This design was run with modified .lib files in place of the original ASAP7 PDK's. Gate delays, capacitances and power were changed (see the excerpt below), so these are not the results of the original ASAP7. The PDK's .lef, .gds and wire RC files are unchanged.

==> src/rtl/fetch_unit.sv <==
// fetch_unit: fetches bytes from memory, assembles little-endian 16-bit ops
// and queues them with their PC in a small FIFO for the consumer.
module fetch_unit #(
  parameter int                ADDR_W   = 16,
  parameter logic [ADDR_W-1:0] RESET_PC = '0,
  parameter int                DEPTH    = 2
) (
  input  logic              clk,
  input  logic              rst_n,
  input  logic              redirect,
  input  logic [ADDR_W-1:0] redirect_pc,
  output logic              mem_req,
  output logic [ADDR_W-1:0] mem_addr,
  input  logic              mem_ack,
  input  logic [7:0]        mem_rdata,
  output logic              op_valid,
  input  logic              op_ready,
  output logic [15:0]       op_data,
  output logic [ADDR_W-1:0] op_pc
);
  localparam int PW = $clog2(DEPTH);
  localparam logic [PW:0] FULL = (PW+1)'(DEPTH);
  typedef enum logic [1:0] {IDLE, LO, HI} state_t;
  state_t state;
  logic [ADDR_W-1:0] fetch_pc, addr, target, next_pc;
  logic [7:0] low;
  logic discard, push, pop, room;
  logic [PW-1:0] wr, rd;
  logic [PW:0] count, count_after;
  logic [15:0] buf_data [DEPTH];
  logic [ADDR_W-1:0] buf_pc [DEPTH];
  assign target = redirect_pc & ~ADDR_W'(1);
  assign next_pc = fetch_pc + ADDR_W'(2);
  assign push = state == HI && mem_ack && !discard && !redirect;
  assign pop = op_valid && op_ready;
  assign count_after = count + (PW+1)'(push) - (PW+1)'(pop);
  assign room = count_after < FULL;
  assign mem_req = state != IDLE;
  assign mem_addr = addr;
  assign op_valid = count != '0;
  assign op_data = op_valid ? buf_data[rd] : '0;
  assign op_pc = op_valid ? buf_pc[rd] : '0;
  always_ff @(posedge clk) begin
    if (push) begin
      buf_data[wr] <= {mem_rdata, low};
      buf_pc[wr] <= fetch_pc;
    end
  end
  // a redirect during an unacked request keeps the bus request alive and drops its data
  always_ff @(posedge clk or negedge rst_n) begin
    if (!rst_n) begin
      state <= IDLE;
      fetch_pc <= RESET_PC;
      addr <= RESET_PC;
      low <= '0;
      discard <= 1'b0;
      wr <= '0;
      rd <= '0;
      count <= '0;
    end else begin
      if (redirect) begin
        wr <= '0;
        rd <= '0;
        count <= '0;
        low <= '0;
        fetch_pc <= target;
        if (state != IDLE && !mem_ack) discard <= 1'b1;
        else begin
          discard <= 1'b0;
          state <= LO;
          addr <= target;
        end
      end else begin
        wr <= wr + PW'(push);
        rd <= rd + PW'(pop);
        count <= count_after;
        case (state)
          IDLE: if (room) begin
            state <= LO;
            addr <= fetch_pc;
          end
          LO: if (mem_ack) begin
            if (discard) begin
              discard <= 1'b0;
              addr <= fetch_pc;
            end else begin
              low <= mem_rdata;
              state <= HI;
              addr <= fetch_pc | ADDR_W'(1);
            end
          end
          HI: if (mem_ack) begin
            if (discard) begin
              discard <= 1'b0;
              state <= LO;
              addr <= fetch_pc;
            end else begin
              fetch_pc <= next_pc;
              addr <= next_pc;
              state <= room ? LO : IDLE;
            end
          end
          default: state <= IDLE;
        endcase
      end
    end
  end
endmodule

==> config.mk <==
export PLATFORM = asap7
export DESIGN_NAME = fetch_unit
export DESIGN_NICKNAME = d
export VERILOG_FILES = /design/src/rtl/fetch_unit.sv
export SDC_FILE = /design/constraint.sdc
export NUM_CORES = 1
export LEC_CHECK = 0
export BC_NLDM_LIB_FILES = /design/modified/asap7sc7p5t_AO_RVT_FF_nldm_211120.lib /design/modified/asap7sc7p5t_INVBUF_RVT_FF_nldm_220122.lib /design/modified/asap7sc7p5t_OA_RVT_FF_nldm_211120.lib /design/modified/asap7sc7p5t_SIMPLE_RVT_FF_nldm_211120.lib /design/modified/asap7sc7p5t_SEQ_RVT_FF_nldm_220123.lib
export BUFFER_PORTS_ARGS = -buffer_cell BUFx4_ASAP7_75t_R
export CAP_MARGIN = 15
export CORE_AREA = 1.5 1.5 16.6 16.8
export CORNER = BC
export DETAILED_ROUTE_END_ITERATION = 12
export DIE_AREA = 0 0 18.1 18.3
export MAX_ROUTING_LAYER = M5
export SLEW_MARGIN = 20
export SYNTH_ARGS = -nofsm -noshare
export SYNTH_HDL_FRONTEND = slang
export SYNTH_SLANG_ARGS = --single-unit
export TNS_END_PERCENT = 1
==> constraint.sdc <==
# times in ps, capacitances in fF
create_clock -name clk -period 660 [get_ports clk]
set_input_delay 99 -clock clk [delete_from_list [all_inputs] [get_ports clk]]
set_output_delay 99 -clock clk [all_outputs]
set_load 0.5 [all_outputs]
==> asap7_excerpts/config.mk <==
# Excerpt of asap7/config.mk
# A value set with ?= is a default, which the design's own settings replace.
export DONT_USE_CELLS          = *x1p*_ASAP7* *xp*_ASAP7*
export DONT_USE_CELLS          += SDF* ICG*
export PLACE_DENSITY ?= 0.60
export MIN_ROUTING_LAYER       ?= M2
export MIN_CLK_ROUTING_LAYER   ?= M4
export MAX_ROUTING_LAYER       ?= M7
==> asap7_excerpts/tech.lef <==
# Excerpt of asap7/lef/asap7_tech_1x_201209.lef
LAYER M2
  TYPE ROUTING ;
  DIRECTION HORIZONTAL ;
  WIDTH 0.018 ;
  PITCH 0.045 0.036 ;
END M2
LAYER M3
  TYPE ROUTING ;
  DIRECTION VERTICAL ;
  PITCH 0.036 ;
  WIDTH 0.018 ;
END M3
LAYER M4
  TYPE ROUTING ;
  DIRECTION HORIZONTAL ;
  PITCH 0.048 ;
  WIDTH 0.024 ;
END M4
LAYER M5
  TYPE ROUTING ;
  DIRECTION VERTICAL ;
  PITCH 0.048 ;
  WIDTH 0.024 ;
END M5
LAYER M6
  TYPE ROUTING ;
  DIRECTION HORIZONTAL ;
  PITCH 0.064 ;
  WIDTH 0.032 ;
END M6
LAYER M7
  TYPE ROUTING ;
  DIRECTION VERTICAL ;
  PITCH 0.064 ;
  WIDTH 0.032 ;
  TYPE ROUTING ;
  DIRECTION VERTICAL ;
END M7
# Excerpt of asap7/lef/asap7sc7p5t_28_R_1x_220121a.lef
SITE asap7sc7p5t
  CLASS CORE ;
  SIZE 0.054 BY 0.270 ;
END asap7sc7p5t
==> asap7_excerpts/setRC.tcl <==
# Excerpt of asap7/setRC.tcl
# Resistance in kohm and capacitance in fF, per um of wire. Final timing uses extracted values instead.
set_layer_rc -layer M2 -resistance 4.62311E-02 -capacitance 1.84542E-01
set_layer_rc -layer M3 -resistance 3.63251E-02 -capacitance 1.53955E-01
set_layer_rc -layer M4 -resistance 2.03083E-02 -capacitance 1.89434E-01
set_layer_rc -layer M5 -resistance 1.93005E-02 -capacitance 1.71593E-01
set_layer_rc -layer M6 -resistance 1.18619E-02 -capacitance 1.76146E-01
set_layer_rc -layer M7 -resistance 1.25311E-02 -capacitance 1.47030E-01
set_wire_rc -signal -resistance 3.23151E-02 -capacitance 1.73323E-01
set_wire_rc -clock -resistance 5.13971E-02 -capacitance 1.44549E-01
==> asap7_excerpts/modified/cells.lib <==
/* modified .lib (not the original values) */
/* Excerpt of the modified library that the flow read. It holds, for a selection of cell families,
   the type with the most total area after synthesis of the first run. Some cells of the worst setup
   path after synthesis of the first run are included. Some of that path's arcs have their delay
   table, with only the index points near the path's slews and loads. Of an arc's conditions, only
   those that set its delay on the path are kept. Further tables are examples, with their first few
   index points only. All files have the units and conditions of the first. Other cells, attributes
   and tables are omitted. */
/* /design/modified/asap7sc7p5t_AO_RVT_FF_nldm_211120.lib (modified) */
library (asap7sc7p5t_AO_RVT_FF_nldm_211120) {
  delay_model : table_lookup;
  capacitive_load_unit (1,ff);
  leakage_power_unit : "1pW";
  time_unit : "1ps";
  voltage_unit : "1V";
  nom_voltage : 0.77;
  lu_table_template (delay_template_7x7_x1) {
    variable_1 : input_net_transition;
    variable_2 : total_output_net_capacitance;
  }
  cell (AOI21x1_ASAP7_75t_R) {
    area : 0.11664;
    leakage_power () {
      value : 62.2103;
    }
    pin (Y) {
      direction : output;
      function : "(!A1 * !B) + (!A2 * !B)";
      timing () {
        related_pin : "A1";
        timing_sense : negative_unate;
        timing_type : combinational;
        cell_rise (delay_template_7x7_x1) {
          index_1 ("5, 10, 20");
          index_2 ("0.36, 0.72");
          values ( \
            "7.34081, 8.61538", \
            "8.49727, 9.91419", \
            "10.0795, 11.711" \
          );
        }
      }
    }
    pin (A1) {
      direction : input;
      capacitance : 0.929842;
      rise_capacitance : 0.91746;
      fall_capacitance : 0.929842;
    }
    pin (A2) {
      direction : input;
      capacitance : 0.817327;
      rise_capacitance : 0.81663;
      fall_capacitance : 0.817327;
    }
    pin (B) {
      direction : input;
      capacitance : 0.931215;
      rise_capacitance : 0.931215;
      fall_capacitance : 0.929347;
    }
  }
}
/* /design/modified/asap7sc7p5t_INVBUF_RVT_FF_nldm_220122.lib (modified) */
library (asap7sc7p5t_INVBUF_RVT_FF_nldm_211120) {
  lu_table_template (delay_template_7x7_x1) {
    variable_1 : input_net_transition;
    variable_2 : total_output_net_capacitance;
  }
  power_lut_template (power_template_7x7_x1) {
    variable_1 : input_transition_time;
    variable_2 : total_output_net_capacitance;
  }
  cell (BUFx2_ASAP7_75t_R) {
    area : 0.0729;
    leakage_power () {
      value : 117.421;
    }
    pin (Y) {
      direction : output;
      function : "A";
      timing () {
        related_pin : "A";
        timing_sense : positive_unate;
        timing_type : combinational;
        cell_rise (delay_template_7x7_x1) {
          index_1 ("5, 10, 20, 40");
          index_2 ("1.44, 2.88, 5.76, 11.52");
          values ( \
            "12.063, 14.2371, 18.0921, 25.3865", \
            "13.5125, 15.681, 19.5384, 26.8315", \
            "16.0812, 18.2362, 22.0838, 29.3758", \
            "19.5686, 21.793, 25.6533, 33.0149" \
          );
        }
      }
      internal_power () {
        related_pin : "A";
        rise_power (power_template_7x7_x1) {
          index_1 ("5, 10");
          index_2 ("1.44, 2.88");
          values ( \
            "0.308671, 0.322757", \
            "0.299431, 0.311697" \
          );
        }
      }
    }
    pin (A) {
      direction : input;
      capacitance : 0.559731;
      rise_capacitance : 0.559731;
      fall_capacitance : 0.559405;
    }
  }
  cell (INVx1_ASAP7_75t_R) {
    area : 0.04374;
    leakage_power () {
      value : 32.9424;
    }
    pin (Y) {
      direction : output;
      function : "!A";
      timing () {
        related_pin : "A";
        timing_sense : negative_unate;
        timing_type : combinational;
        cell_rise (delay_template_7x7_x1) {
          index_1 ("5, 10");
          index_2 ("0.72, 1.44");
          values ( \
            "7.1558, 9.8767", \
            "9.19217, 12.1936" \
          );
        }
      }
    }
    pin (A) {
      direction : input;
      capacitance : 0.690553;
      rise_capacitance : 0.690515;
      fall_capacitance : 0.690553;
    }
  }
}
/* /design/modified/asap7sc7p5t_OA_RVT_FF_nldm_211120.lib (modified) */
library (asap7sc7p5t_OA_RVT_FF_nldm_211120) {
  lu_table_template (delay_template_7x7_x1) {
    variable_1 : input_net_transition;
    variable_2 : total_output_net_capacitance;
  }
  power_lut_template (power_template_7x7_x1) {
    variable_1 : input_transition_time;
    variable_2 : total_output_net_capacitance;
  }
  cell (OA211x2_ASAP7_75t_R) {
    area : 0.11664;
    leakage_power () {
      value : 138.436;
    }
    pin (Y) {
      direction : output;
      function : "(A1 * B * C) + (A2 * B * C)";
      timing () {
        related_pin : "B";
        timing_sense : positive_unate;
        timing_type : combinational;
        when : "(A1 * !A2 * C)";
        cell_rise (delay_template_7x7_x1) {
          index_1 ("10, 20");
          index_2 ("1.44, 2.88");
          values ( \
            "19.5344, 22.2061", \
            "21.52, 24.1922" \
          );
        }
      }
      internal_power () {
        related_pin : "C";
        when : "(!A1 * A2 * B)";
        rise_power (power_template_7x7_x1) {
          index_1 ("5, 10");
          index_2 ("1.44, 2.88");
          values ( \
            "0.348294, 0.357399", \
            "0.345064, 0.353861" \
          );
        }
      }
    }
    pin (A1) {
      direction : input;
      capacitance : 0.411286;
      rise_capacitance : 0.407846;
      fall_capacitance : 0.411286;
    }
    pin (A2) {
      direction : input;
      capacitance : 0.433518;
      rise_capacitance : 0.433251;
      fall_capacitance : 0.433518;
    }
    pin (B) {
      direction : input;
      capacitance : 0.332133;
      rise_capacitance : 0.332133;
      fall_capacitance : 0.327021;
    }
    pin (C) {
      direction : input;
      capacitance : 0.339918;
      rise_capacitance : 0.339918;
      fall_capacitance : 0.333748;
    }
  }
}
/* /design/modified/asap7sc7p5t_SIMPLE_RVT_FF_nldm_211120.lib (modified) */
library (asap7sc7p5t_SIMPLE_RVT_FF_nldm_250407) {
  lu_table_template (delay_template_7x7) {
    variable_1 : input_net_transition;
    variable_2 : total_output_net_capacitance;
  }
  cell (AND2x2_ASAP7_75t_R) {
    area : 0.08748;
    cell_leakage_power : 69.456;
    leakage_power () {
      value : 69.456;
    }
    pin (Y) {
      direction : output;
      function : "(A * B)";
      timing () {
        related_pin : "A";
        timing_sense : positive_unate;
        timing_type : combinational;
        cell_rise (delay_template_7x7) {
          index_1 ("5, 10, 20");
          index_2 ("1.44, 2.88, 5.76");
          values ( \
            "15.8326, 18.5436, 23.2201", \
            "16.8894, 19.5978, 24.2681", \
            "18.7754, 21.4982, 26.1823" \
          );
        }
      }
    }
    pin (A) {
      direction : input;
      capacitance : 0.497664;
      rise_capacitance : 0.497664;
      fall_capacitance : 0.487728;
    }
    pin (B) {
      direction : input;
      capacitance : 0.50777;
      rise_capacitance : 0.507002;
      fall_capacitance : 0.50777;
    }
  }
  cell (NAND2x1_ASAP7_75t_R) {
    area : 0.08748;
    cell_leakage_power : 67.9112;
    leakage_power () {
      value : 67.9112;
    }
    pin (Y) {
      direction : output;
      function : "(!A) + (!B)";
      timing () {
        related_pin : "A";
        timing_sense : negative_unate;
        timing_type : combinational;
        cell_rise (delay_template_7x7) {
          index_1 ("20, 40, 80, 160");
          index_2 ("2.88, 5.76");
          values ( \
            "23.2674, 32.8004", \
            "30.8508, 41.5276", \
            "41.7348, 55.6962", \
            "57.6472, 75.9209" \
          );
        }
      }
    }
    pin (A) {
      direction : input;
      capacitance : 0.809235;
      rise_capacitance : 0.809235;
      fall_capacitance : 0.783983;
    }
    pin (B) {
      direction : input;
      capacitance : 0.810412;
      rise_capacitance : 0.809205;
      fall_capacitance : 0.810412;
    }
  }
  cell (NOR2x1_ASAP7_75t_R) {
    area : 0.08748;
    cell_leakage_power : 39.4507;
    leakage_power () {
      value : 39.4507;
    }
    pin (Y) {
      direction : output;
      function : "(!A * !B)";
      timing () {
        related_pin : "A";
        timing_sense : negative_unate;
        timing_type : combinational;
        cell_rise (delay_template_7x7) {
          index_1 ("5, 10, 20");
          index_2 ("0.72, 1.44, 2.88");
          values ( \
            "7.13901, 9.12662, 13.0141", \
            "8.42133, 10.4724, 14.3794", \
            "10.0734, 12.5188, 16.8601" \
          );
        }
      }
    }
    pin (A) {
      direction : input;
      capacitance : 0.827974;
      rise_capacitance : 0.80009;
      fall_capacitance : 0.827974;
    }
    pin (B) {
      direction : input;
      capacitance : 0.839184;
      rise_capacitance : 0.839184;
      fall_capacitance : 0.837695;
    }
  }
  cell (OR3x1_ASAP7_75t_R) {
    area : 0.08748;
    cell_leakage_power : 110.666;
    leakage_power () {
      value : 110.666;
    }
    pin (Y) {
      direction : output;
      function : "(A) + (B) + (C)";
      timing () {
        related_pin : "A";
        timing_sense : positive_unate;
        timing_type : combinational;
        cell_rise (delay_template_7x7) {
          index_1 ("5, 10, 20");
          index_2 ("0.72, 1.44");
          values ( \
            "9.3864, 11.3421", \
            "10.7087, 12.6669", \
            "12.5148, 14.5012" \
          );
        }
      }
    }
    pin (A) {
      direction : input;
      capacitance : 0.477197;
      rise_capacitance : 0.477197;
      fall_capacitance : 0.476301;
    }
    pin (B) {
      direction : input;
      capacitance : 0.447627;
      rise_capacitance : 0.439066;
      fall_capacitance : 0.447627;
    }
    pin (C) {
      direction : input;
      capacitance : 0.471776;
      rise_capacitance : 0.462209;
      fall_capacitance : 0.471776;
    }
  }
  cell (TIEHIx1_ASAP7_75t_R) {
    area : 0.04374;
    cell_leakage_power : 0.847549;
    leakage_power () {
      value : 0.847549;
    }
    pin (H) {
      direction : output;
      function : "1";
    }
  }
  cell (XNOR2x2_ASAP7_75t_R) {
    area : 0.16038;
    cell_leakage_power : 196.044;
    leakage_power () {
      value : 196.044;
    }
    pin (Y) {
      direction : output;
      function : "(A * B) + (!A * !B)";
      timing () {
        related_pin : "A";
        timing_sense : non_unate;
        timing_type : combinational;
        cell_rise (delay_template_7x7) {
          index_1 ("5, 10, 20");
          index_2 ("1.44, 2.88");
          values ( \
            "17.4177, 19.3223", \
            "18.3882, 20.2973", \
            "20.0868, 21.9936" \
          );
        }
      }
    }
    pin (A) {
      direction : input;
      capacitance : 0.85497;
      rise_capacitance : 0.849906;
      fall_capacitance : 0.85497;
    }
    pin (B) {
      direction : input;
      capacitance : 0.801329;
      rise_capacitance : 0.801329;
      fall_capacitance : 0.725391;
    }
  }
}
/* /design/modified/asap7sc7p5t_SEQ_RVT_FF_nldm_220123.lib (modified) */
library (asap7sc7p5t_SEQ_RVT_FF_nldm_220123) {
  lu_table_template (delay_template_7x7) {
    variable_1 : input_net_transition;
    variable_2 : total_output_net_capacitance;
  }
  power_lut_template (passive_power_template_7x1) {
    variable_1 : input_transition_time;
  }
  cell (DFFASRHQNx1_ASAP7_75t_R) {
    area : 0.37908;
    pin (QN) {
      direction : output;
      function : "IQN";
      timing () {
        related_pin : "CLK";
        timing_sense : non_unate;
        timing_type : rising_edge;
        cell_fall (delay_template_7x7) {
          index_1 ("5, 10");
          index_2 ("1.44, 2.88, 5.76");
          values ( \
            "59.8522, 69.1998, 83.4571", \
            "62.1273, 71.4759, 85.7289" \
          );
        }
      }
    }
    pin (CLK) {
      direction : input;
      capacitance : 0.472963;
      rise_capacitance : 0.472963;
      fall_capacitance : 0.472781;
    }
    pin (D) {
      direction : input;
      capacitance : 0.586023;
      rise_capacitance : 0.586023;
      fall_capacitance : 0.58328;
    }
    pin (RESETN) {
      direction : input;
      capacitance : 0.754734;
      rise_capacitance : 0.754734;
      fall_capacitance : 0.752285;
    }
    pin (SETN) {
      direction : input;
      capacitance : 1.09459;
      rise_capacitance : 1.09238;
      fall_capacitance : 1.09459;
    }
    ff (IQN,IQNN) {
      clear : "!SETN";
      clocked_on : "CLK";
      next_state : "!D";
      preset : "!RESETN";
    }
  }
  cell (DFFHQNx1_ASAP7_75t_R) {
    area : 0.2916;
    leakage_power () {
      value : 132.614;
    }
    pin (QN) {
      direction : output;
      function : "IQN";
    }
    pin (CLK) {
      direction : input;
      capacitance : 0.490689;
      rise_capacitance : 0.486402;
      fall_capacitance : 0.490689;
      internal_power () {
        when : "(!D * !QN)";
        fall_power (passive_power_template_7x1) {
          index_1 ("5, 10");
          values ( \
            "1.03651, 1.02815" \
          );
        }
      }
    }
    pin (D) {
      direction : input;
      capacitance : 0.584069;
      rise_capacitance : 0.584069;
      fall_capacitance : 0.582101;
    }
    ff (IQN,IQNN) {
      clocked_on : "CLK";
      next_state : "!D";
    }
  }
}
(results with the modified .lib)
* Word-level counts from Yosys, hierarchy flattened *
Memory sizes are Yosys's and may differ from the RTL's.
Index checks and enable logic that the tools add are counted.

cells by class
  $add $sub $neg = 5
  order comparisons = 1
  equal/unequal tests = 8
  multiplexer cells = 34
  reductions and logical operators = 22

operators with widths
  kind                                               number
  2-to-1 mux 16 bit                                  10
  one-hot mux 16 bit (3 select lines)                1
  2-to-1 mux 8 bit                                   4
  adder 16 x 2 -> 16 bit, second input constant      1
  2-to-1 mux 2 bit                                   7
  != test 3 bit, second input constant               4
  nonzero test 2 bit                                 6
  2-to-1 mux 1 bit                                   11
  AND reduction 5 bit                                2
  one-hot mux 2 bit (3 select lines)                 1
  logical AND 1 bit                                  5
  != test 2 bit, second input constant               2
  AND reduction 2 bit                                2
  nonzero test 4 bit                                 1
  logical NOT 1 bit                                  3
  AND reduction 3 bit                                1
  adder 1 bit                                        2
  adder 2 x 1 -> 2 bit                               1
  == test 2 x 1 -> 1 bit, second input constant      1
  == test 2 bit, second input constant               1
  logical NOT 2 bit                                  1
  less-than comparator 2 bit, second input constant  1
  OR reduction 2 bit                                 1
  subtractor 2 x 1 -> 2 bit                          1

storage, ports and cells
  bits in registers = 47
  bits in writable memories = 64
  bits of input ports = 29
  word-level logic and storage cells = 80
  memories = 2

memories
  memory    depth  width  read ports  clocked after memory_dff  wr ports  RTL line  text
  buf_data  2      16     1           0                         1         30        logic [15:0] buf_data [DEPTH];
  buf_pc    2      16     1           0                         1         31        logic [ADDR_W-1:0] buf_pc [DEPTH];

* Logic depth before layout (Yosys ltp) *
Gate-level depths: netlist of the first run.

  word-level depth = 12
  mapped depth = 7

* Worst setup path before layout of the first run *
No wires, ideal clock.

  path kind = register to output
  from = register count[0]
  to = output port op_pc[10]
  data arrival time = 154.9 ps
  required time = 561.0 ps
  slack = 406.1 ps
  cell stages (with the launch flop) = 5
  path buffers = 2
  cell sequence = DFFASRHQNx1 NAND2x1 BUFx2 OA211x2 BUFx2

between the ends
  word-level cells in the longest chain between the ends = 2

RTL lines
  element                 RTL line  text
  from (decl)             29        logic [PW:0] count, count_after;
  from (signal assigned)  76        count <= count_after;
  nonzero test 2 bit      40        assign op_valid = count != '0;
  via op_valid            16        output logic op_valid,
  2-to-1 mux 16 bit       42        assign op_pc = op_valid ? buf_pc[rd] : '0;
  to (decl)               19        output logic [ADDR_W-1:0] op_pc

The timed path passes the listed nets, and every way through them passes these cells.

* Final worst setup path of the first run *
  from = register rd
  to = output port op_data[0]

between the ends
  word-level cells in the longest chain between the ends = 2

RTL lines
  element                   RTL line  text
  from (decl)               28        logic [PW-1:0] wr, rd;
  from (signal assigned)    75        rd <= rd + PW'(pop);
  memory read (2 x 16 bit)  n/a
  2-to-1 mux 16 bit         41        assign op_data = op_valid ? buf_data[rd] : '0;
  to (decl)                 18        output logic [15:0] op_data,

No other way between the ends.

* The excerpt's cells in the synthesized netlist of the first run *
cells by type
  library cell                   number  total area (sq um)
  DFFHQNx1                       62      18.079
  DFFASRHQNx1                    46      17.438
  OA211x2                        45      5.249
  BUFx2                          71      5.176
  NAND2x1                        58      5.074
  OR3x1                          47      4.112
  AND2x2                         41      3.587
  AOI21x1                        30      3.499
  INVx1                          73      3.193
  NOR2x1                         15      1.312
  XNOR2x2                        5       0.802
  TIEHIx1                        1       0.044
  types not in the excerpt (29)  183     19.508
  all cells                      677     87.072

* Worst setup path after synthesis of the first run, arc by arc *
No wires, ideal clock.

start of the path
  path kind = register to output
  clock arrival at the launching flip-flop = 0.0 ps

arcs
  library cell  pins     transitions  input transition (ps)  load (fF)  arc delay (ps)  arrival at the output (ps)
  DFFASRHQNx1   CLK->QN  rise->fall   0.0                    3.38       69.4            69.4
  NAND2x1       A->Y     fall->rise   43.2                   3.01       32.2            101.6
  BUFx2         A->Y     rise->rise   37.7                   4.21       23.2            124.8
  OA211x2       B->Y     rise->rise   15.3                   0.56       19.0            143.7
  BUFx2         A->Y     rise->rise   7.1                    0.50       11.2            154.9

end of the path
  data arrival time = 154.9 ps
  required time = 561.0 ps
  slack = 406.1 ps

(results with the modified .lib)
==> results of run 1 <==
-- how the worst max path moves through the flow --
stage	slack, ps	endpoint	start
3_5_place_dp	251	buf_data[0][14]	redirect
4_1_cts	235	op_data[1]	rd
3_3_place_gp	248	buf_data[0][14]	redirect
5_1_grt	215	op_data[0]	rd
2_1_floorplan	406	op_pc[10]	count[0]
6_report	229	op_data[0]	rd
-- layout by cell type (no fill, tap or decap), types with 2 or more instances in the layout --
master        Yosys  routed
DFFHQNx1         62      62
XNOR2x2           5       5
OA22x2            2       2
AND3x1            8       8
OR3x1            47      47
BUFx4             0      85
NAND2x1          58      58
OAI21x1           9       9
INVx1            73      73
NOR3x1            2       2
DFFASRHQNx1      46      46
OR2x2            12      12
NOR2x1           15      15
AO21x1           36      36
OR4x1             9       9
AO21x2            2       2
AOI21x1          30      30
OR5x1             3       3
OA21x2           44      44
AO32x1           12      12
AND4x1            6       6
XOR2x2            3       3
OA211x2          45      45
AOI22x1           9       9
TIEHIx1           1      46
CKINVDCx6p67      0       2
AND2x2           41      41
-- state kept, by name (all words and copies together), names as in the netlist --
| register | flops |
|---|---|
| count | 2 |
| buf_data | 32 |
| mem_addr | 16 |
| rd | 1 |
| state | 2 |
| buf_pc | 30 |
| discard | 1 |
| wr | 1 |
| low | 8 |
| fetch_pc | 15 |
-- routing by layer --
layer	global-route usage [%]	up-vias
M1	-	2305
M2	16.7	3371
M3	12.8	359
M4	2.19	59
M5	2.14	0
M6	-	0
M7	-	-
-- critical path, stage by stage, from the launching register on --
cell	delay (ps)
DFFASRHQNx1	159
BUFx3	48
NAND2x1	11
OA211x2	28
BUFx4	18
-- cell families (layout without fill, tap and decap cells) --
group	Yosys count	count (layout)	synth area share [%]
simple gates	203	203	21.1
compound gates	196	196	25.1
buf+inv	160	168	11.4
flops	108	108	40.8
xor+xnor	8	8	1.47
other cells	2	47	0.100
-- power groups by stage --
stage	logic, mW	registers (mW)	clock network, mW
finish	0.200	0.480	0.165
global route	0.209	0.484	0.173
CTS	0.200	0.480	0.166
detailed placement	0.199	0.493	0
global placement	0.198	0.492	0
floorplan	0.162	0.482	0
-- layout make-up --
| cell class | instances | area, um^2 | share of cell area [%] |
|---|---|---|---|
| clock inverters | 7 | 1.91 | 1.98 |
| inverters | 75 | 3.34 | 3.46 |
| tie cells | 47 | 2.06 | 2.13 |
| well taps | 112 | 3.27 | 3.39 |
| repair buffers | 77 | 7.84 | 8.14 |
| clock buffers | 9 | 0.919 | 0.953 |
| multi-input cells | 407 | 41.5 | 43.1 |
| flip-flops and latches | 108 | 35.5 | 36.9 |
-- stage by stage --
| stage | setup slack (ps) | hold WS (ps) |
|---|---|---|
| after floorplan | 406 | 49.7 |
| after global placement | 248 | 51.3 |
| after detailed placement | 251 | 51.8 |
| after CTS | 235 | 45.6 |
| after global routing | 215 | 42.6 |
| final | 229 | 45.4 |
==> results by group, run 1 <==
Critical path
  • CP arrival: 332 ps
  • Worst Setup End Kind: output port
  • Largest fanout on the critical path: 34
  • Worst reg2reg endpoint: buf_data[1][12]
  • Cell count of the worst reg-to-reg path: 5
  • RR Startpoint: state[0]
  • Crit Path Category: reg -> out
  • CP Data Required Time: between 500 and 600 ps
  • CP Launch Type: flop
  • Worst R2R Setup Slack: just under 300 ps

Pwr
  • Clock share of power: between 10% and 20%
  • Combinational share of power: around a quarter
  • Leakage power: ~60 nW
  • NetSw: approximately 0.21 mW
  • Power, Total: 0.844 mW
  • Switching Fraction: between 20% and 30%
  • Int Pwr: 0.634 mW
  • Power Density: between 8000 and 9000 nW/um^2
  • Sequential share of power: a little under three fifths
  • Max IR drop VDD: 1.87 mV

Drt
  • WL M2: a little under 800 um
  • Via Count: about 6.1k
  • Drt wl/cell: ~2.3 um
  • Initial DRC Count: a little over 200
  • First-pass DRT Iterations: 4
  • Antenna Nets Post-Route: 0
  • Top sig layer: M5
  • M4 routed WL: about 160 um
  • Vias per inst: 7.24
  • Routed length on M3: ~890 um
  • Post-route DRC: 0
  • Routed wire length: 1910 um

Synthesis
  • FFs w/ async S/R, synth: between 40% and 50%
  • Post-Syn Instances: slightly below 700
  • Register area share after synthesis: 40.8%
  • Syn. warnings: 1
  • Largest cells by area after synthesis: DFFHQNx1 21%, DFFASRHQNx1 20%, OA211x2 6.0%, BUFx2 5.9%, NAND2x1 5.8%
  • Top cells by count, synth: 73 x INVx1, 71 x BUFx2, 62 x DFFHQNx1
  • Area share of the largest cell type after synthesis: 20.8%
  • Seq cells post-synth: roughly 110
  • Most frequent cell after synthesis: INVx1
  • Mean Syn Cell Area: 0.129 um^2
  • Post-synth top area cell: DFFHQNx1
  • Dominant synthesized flop cell: DFFHQNx1
  • Area of the mapped netlist: ~87 um^2
  • Post-synth cell types: about 40

Die
  • Std-Cell Rows: 56
  • Die span in y: ~18 um
  • Placeable Area: 228 um^2
  • # IOs: 79
  • DIE AREA: ~330 um^2
  • Initial Util: 38.2%
  • Chip width: about 18 um

CTS
  • Clock Tree Buf Depth: 2
  • Setup Buffers After CTS: 0
  • Hold_buf cts: 0
  • Clock transition at the registers of the reported paths: around 26 ps
  • CTS H-tree depth: 3
  • CTS tree: done
  • Clock sinks: 108
  • Cts bufs inserted: 9
  • Clk Latency, worst-skew pair: between 40 and 50 ps
  • Cts repair resizes: 0
  • Root buf cell: BUFx4

Cells and area
  • Fillers: about 1.2k
  • Synth-to-layout area growth: 10.7%
  • Diodes inserted: 0
  • Final core occ: a little over two fifths
  • Final Instance Area: about 96 um^2
  • Nets: about 750
  • Share of cells above drive strength 1: between 30% and 40%
  • Post-Layout Cell Count: ~840

Timing
  • Max Fclk: ~2.3 GHz
  • Endpoints failing hold: 0
  • RSZ-0062 raised after global routing: false
  • Final period util: 65.4%
  • Worst-Margin Slew: between 200 and 250 ps
  • Final Max Slew Viols: 0
  • Minimum clock period after layout: 431 ps
  • Post-Route Setup TNS: 0 ps
  • Clock skew: 4.41 ps
  • Worst slew margin: 28.7%
  • Final Setup Violations: 0

GRT
  • Total Routing Usage GR: under 10%
  • Number of global-route vias before repair: ~5.5k
  • First-pass GRT wire length: between 2000 and 3000 um
  • Largest net degree at the start of global routing: 48
  • Grt ovf: 0

Outcome
  • Run status: completed

Placed design
  • Placed Cells: a little over 800
  • Post-detail-place hpwl: 1310 um
  • RePlAce Congestion: 0.589
  • Port Buf Inserts: 76
  • Dpl cell area: approximately 94 um^2

Flow run
  • Maxcap violations: 0

Hold path
  • Hold Crit Class: in -> async
Note: power is estimated with default switching activity, not from simulation.
==> run 2, diff against run 1 <==
clock period = 370 ps   (was 660 ps; I/O delays follow)
(results with the modified .lib)
==> results by group, run 2 (synthesis results as in run 1) <==
Critical path
  • Worst Setup End Kind: flop
  • Worst R2R Setup Slack: approximately 54 ps
  • Worst reg2reg endpoint: mem_addr[9]
  • RR Startpoint: state[1]
  • Largest fanout on the critical path: 16
  • CP arrival: ~340 ps
  • CP Data Required Time: 398 ps
  • Cell count of the worst reg-to-reg path: 5
  • CP Launch Type: flop
  • Crit Path Category: reg -> reg

Pwr
  • Sequential share of power: 56.8%
  • Leakage power: around 62 nW
  • Int Pwr: approximately 1.1 mW
  • NetSw: roughly 0.37 mW
  • Max IR drop VDD: 3.01 mV
  • Clock share of power: roughly a fifth
  • Switching Fraction: 24.7%
  • Power Density: ~15,000 nW/um^2
  • Combinational share of power: 24.2%

Cells and area
  • Synth-to-layout area growth: 11.1%
  • Reg with most FFs: buf_data
  • Share of cells above drive strength 1: between 30 and 40%
  • Nets: around 760
  • Commonest non-fill, non-tap cells in the layout: 85 x BUFx4, 73 x INVx1, 62 x DFFHQNx1, 58 x NAND2x1, 47 x OR3x1
  • Largest register FFs: 32
  • Fillers: 1,147
  • Commonest non-fill, non-tap cell in the layout: BUFx4
  • Diodes inserted: 0

GRT
  • Total Routing Usage GR: between 8 and 9%
  • Grt ovf: 0
  • Largest net degree at the start of global routing: 65
  • First-pass GRT wire length: approximately 3000 um
  • Number of global-route vias before repair: 5,515

Drt
  • Initial DRC Count: between 100 and 150
  • Routed wire length: ~1900 um
  • Via Count: between 6k and 7k
  • Vias per inst: 7.21
  • Post-route DRC: 0
  • First-pass DRT Iterations: 4
  • Antenna Nets Post-Route: 0
  • Drt wl/cell: 2.21 um

Placed design
  • Port Buf Inserts: 76
  • RePlAce Congestion: 0.589
  • Post-Place Worst Slack: between 50 and 60 ps
  • Post-detail-place hpwl: between 1000 and 1500 um

Timing
  • Worst-Margin Slew: ~130 ps
  • PnR worst setup slack: 53.9 ps
  • Final period util: 85.4%
  • RSZ-0062 raised after global routing: false
  • Final Max Slew Viols: 0
  • Minimum clock period after layout: ~320 ps
  • Final Setup Violations: 0
  • Worst slew margin: 60.2%
  • Clock skew: 3.71 ps
  • Post-Route Setup TNS: 0 ps
  • Max Fclk: between 3 and 4 GHz
  • Endpoints failing hold: 0

Outcome
  • Run status: completed

CTS
  • Hold_buf cts: 0
  • CTS tree: done
  • Cts bufs inserted: 9
  • Clock sinks: ~110
  • Clock transition at the registers of the reported paths: between 20 and 25 ps
  • Root buf cell: BUFx4
  • Clock Tree Buf Depth: 2
  • Setup Buffers After CTS: 0
  • Clk Latency, worst-skew pair: 48 ps
  • Cts repair resizes: 0
  • CTS H-tree depth: 3

Die
  • Placeable Area: roughly 230 um^2
  • Chip width: ~18 um
  • DIE AREA: approximately 330 um^2
  • # IOs: 79
  • Die span in y: ~18 um
  • Std-Cell Rows: 56
  • Initial Util: 38.2%

Flow run
  • Maxcap violations: 0

Hold path
  • Hold Crit Class: in -> async
-- run 2: changes by cell type in the layout (fill, tap and decap cells not counted) --
cell,delta
BUFx3,+7
INVx5,+1
CKINVDCx6p67,-1
CKINVDCx10,-1
CKINVDCx8,+1
-- run 2: area by class of cell --
cell class,instances,area [um^2],area share [%]
Multi-Input combinational cell,407,41.5,42.9
Sequential cell,108,35.5,36.7
Timing Repair Buffer,84,8.46,8.74
Inverter,75,3.34,3.45
Tap cell,112,3.27,3.38
Tie cell,47,2.06,2.13
Clock inverter,7,1.63,1.69
Clock buffer,9,0.919,0.950
-- run 2: worst max-delay path by stage --
stage / start / end / slack, ps / cells past startpoint
2_1_floorplan: state[0] / buf_pc[1][14] / 135 / 7
3_3_place_gp: state[1] / mem_addr[9] / 64 / 5
3_5_place_dp: state[1] / mem_addr[9] / 59 / 5
4_1_cts: state[1] / mem_addr[9] / 57 / 5
5_1_grt: state[1] / mem_addr[9] / 40 / 5
6_report: state[1] / mem_addr[9] / 54 / 5
-- run 2: per-stage QoR --
step                      power (mW)  hold slack (ps)  util, %  cells  cell area [um^2]
after floorplan                 1.15             30.5        -    722              89.0
after global placement          1.23             51.3     41.3    833              94.2
after detailed placement        1.24             51.7     41.3    833              94.2
after CTS                       1.50             2.23     42.5    849              96.7
after global routing            1.54            0.115     42.5    849              96.7
final                           1.50             2.15     42.5    849              96.7
-- run 2: routing by layer --
metal / GRT usage, % / part of all wire [%] / wire, um
M3: 12.5 / 45 / 849
M6: - / 0 / 0
M7: - / 0 / 0
M5: 2.35 / 3.7 / 70
M4: 2.09 / 8.6 / 162
M2: 16.9 / 42 / 798
-- run 2: critical path, stage by stage, from the launching register on --
cell and delay [ps]:
DFFASRHQNx1 109, INVx4 34, AOI21x1 26, NAND2x1 68
AOI221x1 34, AOI22x1 19
-- run 2: power by group through the flow --
| stage | registers [mW] | clock network, mW | logic [mW] |
|---|---|---|---|
| final | 0.851 | 0.284 | 0.362 |
| after global routing | 0.858 | 0.300 | 0.380 |
| after CTS | 0.851 | 0.288 | 0.363 |
| after detailed placement | 0.874 | 0 | 0.362 |
| after global placement | 0.872 | 0 | 0.358 |
| after floorplan | 0.860 | 0 | 0.288 |
==> run 3, diff against run 2 <==
CORE_AREA = 1.5 1.5 14.8 15   (was 1.5 1.5 16.6 16.8)
DIE_AREA = 0 0 16.3 16.5   (was 0 0 18.1 18.3)
PLACE_DENSITY = 0.74   (was default)
(results with the modified .lib)
==> results by group, run 3 (synthesis results as in run 1) <==
Drt
  • Vias per inst: roughly 7.4
  • Initial DRC Count: about 150
  • Post-route DRC: 0
  • Antenna Nets Post-Route: 0
  • Via Count: 6,205
  • First-pass DRT Iterations: 5
  • Drt wl/cell: 2.16 um
  • Routed wire length: ~1800 um

Cells and area
  • Fillers: just over 900
  • Reg with most FFs: buf_data
  • Diodes inserted: 0
  • Commonest non-fill, non-tap cells in the layout: 85 x BUFx4, 73 x INVx1, 62 x DFFHQNx1, 58 x NAND2x1, 47 x OR3x1
  • Final Instance Area: just under 100 um^2
  • Final core occ: a little over half
  • Multi-input logic area: around 42 um^2
  • Register area: 35.5 um^2
  • Nets: 762
  • Commonest non-fill, non-tap cell in the layout: BUFx4
  • Post-Layout Cell Count: roughly 840
  • Synth-to-layout area growth: 10.6%
  • Share of cells above drive strength 1: 35.5%
  • Largest register FFs: 32

CTS
  • CTS H-tree depth: 3
  • Clock Tree Buf Depth: 2
  • Clock sinks: between 100 and 150
  • Clk Latency, worst-skew pair: about 49 ps
  • Hold_buf cts: 0
  • Cts repair resizes: 0
  • Cts bufs inserted: 9
  • Clock transition at the registers of the reported paths: about 24 ps
  • CTS tree: done
  • Root buf cell: BUFx4
  • Setup Buffers After CTS: 0

Timing
  • Post-Route Setup TNS: 0 ps
  • Final period util: between 80% and 90%
  • Endpoints failing hold: 0
  • Final Max Slew Viols: 0
  • Minimum clock period after layout: a little over 300 ps
  • Worst-Margin Slew: 124 ps
  • Worst slew margin: 61.2%
  • Final Setup Violations: 0
  • Worst hold slack: ~1.9 ps
  • Max Fclk: between 3 and 4 GHz
  • PnR worst setup slack: about 64 ps
  • Clock skew: roughly 4.0 ps
  • RSZ-0062 raised after global routing: false

GRT
  • Grt ovf: 0
  • First-pass GRT wire length: around 2900 um
  • Largest net degree at the start of global routing: 63
  • Number of global-route vias before repair: about 5.7k
  • Total Routing Usage GR: between 10% and 20%

Die
  • Chip width: 16.3 um
  • Std-Cell Rows: ~50
  • Initial Util: 49.5%
  • # IOs: between 70 and 80
  • Placeable Area: about 180 um^2
  • Die span in y: ~17 um
  • DIE AREA: 269 um^2

Flow run
  • Maxcap violations: 0

Critical path
  • Critical Path Source: rd
  • RR Startpoint: state[0]
  • CP arrival: around 250 ps
  • CP Data Required Time: approximately 310 ps
  • Worst Setup End Kind: output port
  • Worst R2R Setup Slack: 77 ps
  • Crit Path Category: reg -> out
  • Largest fanout on the critical path: 62
  • CP Launch Type: flop

Outcome
  • Run status: completed

Placed design
  • Dpl cell area: 93.8 um^2
  • Port Buf Inserts: 76
  • RePlAce Congestion: between 0.6 and 0.7
  • Post-Place Worst Slack: ~82 ps
  • Placed Cells: 820
  • Post-detail-place hpwl: 1270 um

Pwr
  • Power Density: ~16,000 nW/um^2
  • Power, Total: 1.51 mW
  • Leakage power: about 62 nW
  • Max IR drop VDD: between 3 and 4 mV

Hold path
  • Hold Crit Class: in -> async
## run 3: worst max-delay path, cell delays in order, from the launching register on
cell and delay, ps:
DFFASRHQNx1 74, BUFx3 49, NAND2x1 12, OA211x2 30, BUFx4 17
## run 3: final cells by class
cell class | instances | area share, %
multi-input combinational | 407 | 43.1
sequential | 108 | 36.9
timing repair buffer | 85 | 8.87
inverter | 75 | 3.47
tap | 98 | 2.97
tie | 47 | 2.13
clock inverter | 6 | 1.30
clock buffer | 10 | 1.29
## run 3: final timing paths
check / end / depth (start not counted)
max: op_pc[8] / 4
min: mem_addr[10] / 1
max reg2reg: fetch_pc[1] / 4
min reg2reg: buf_pc[0][15] / 1
max in group asynchronous: mem_addr[11] / 1
min in group clk: buf_data[0][11] / 2
## run 3: per-layer routing
layer,vias to the layer above,track usage [%],routed length [um]
M6,0,-,0
M3,420,16.2,861
M7,-,-,0
M2,3401,19.4,696
M4,63,2.13,180
M1,2321,-,-
M5,0,2.49,71
## run 3: report_power, final
group	internal (mW)	switching, mW
Clock	0.134	0.166
Combinational	0.241	0.121
Sequential	0.779	0.0730
Total	1.15	0.360
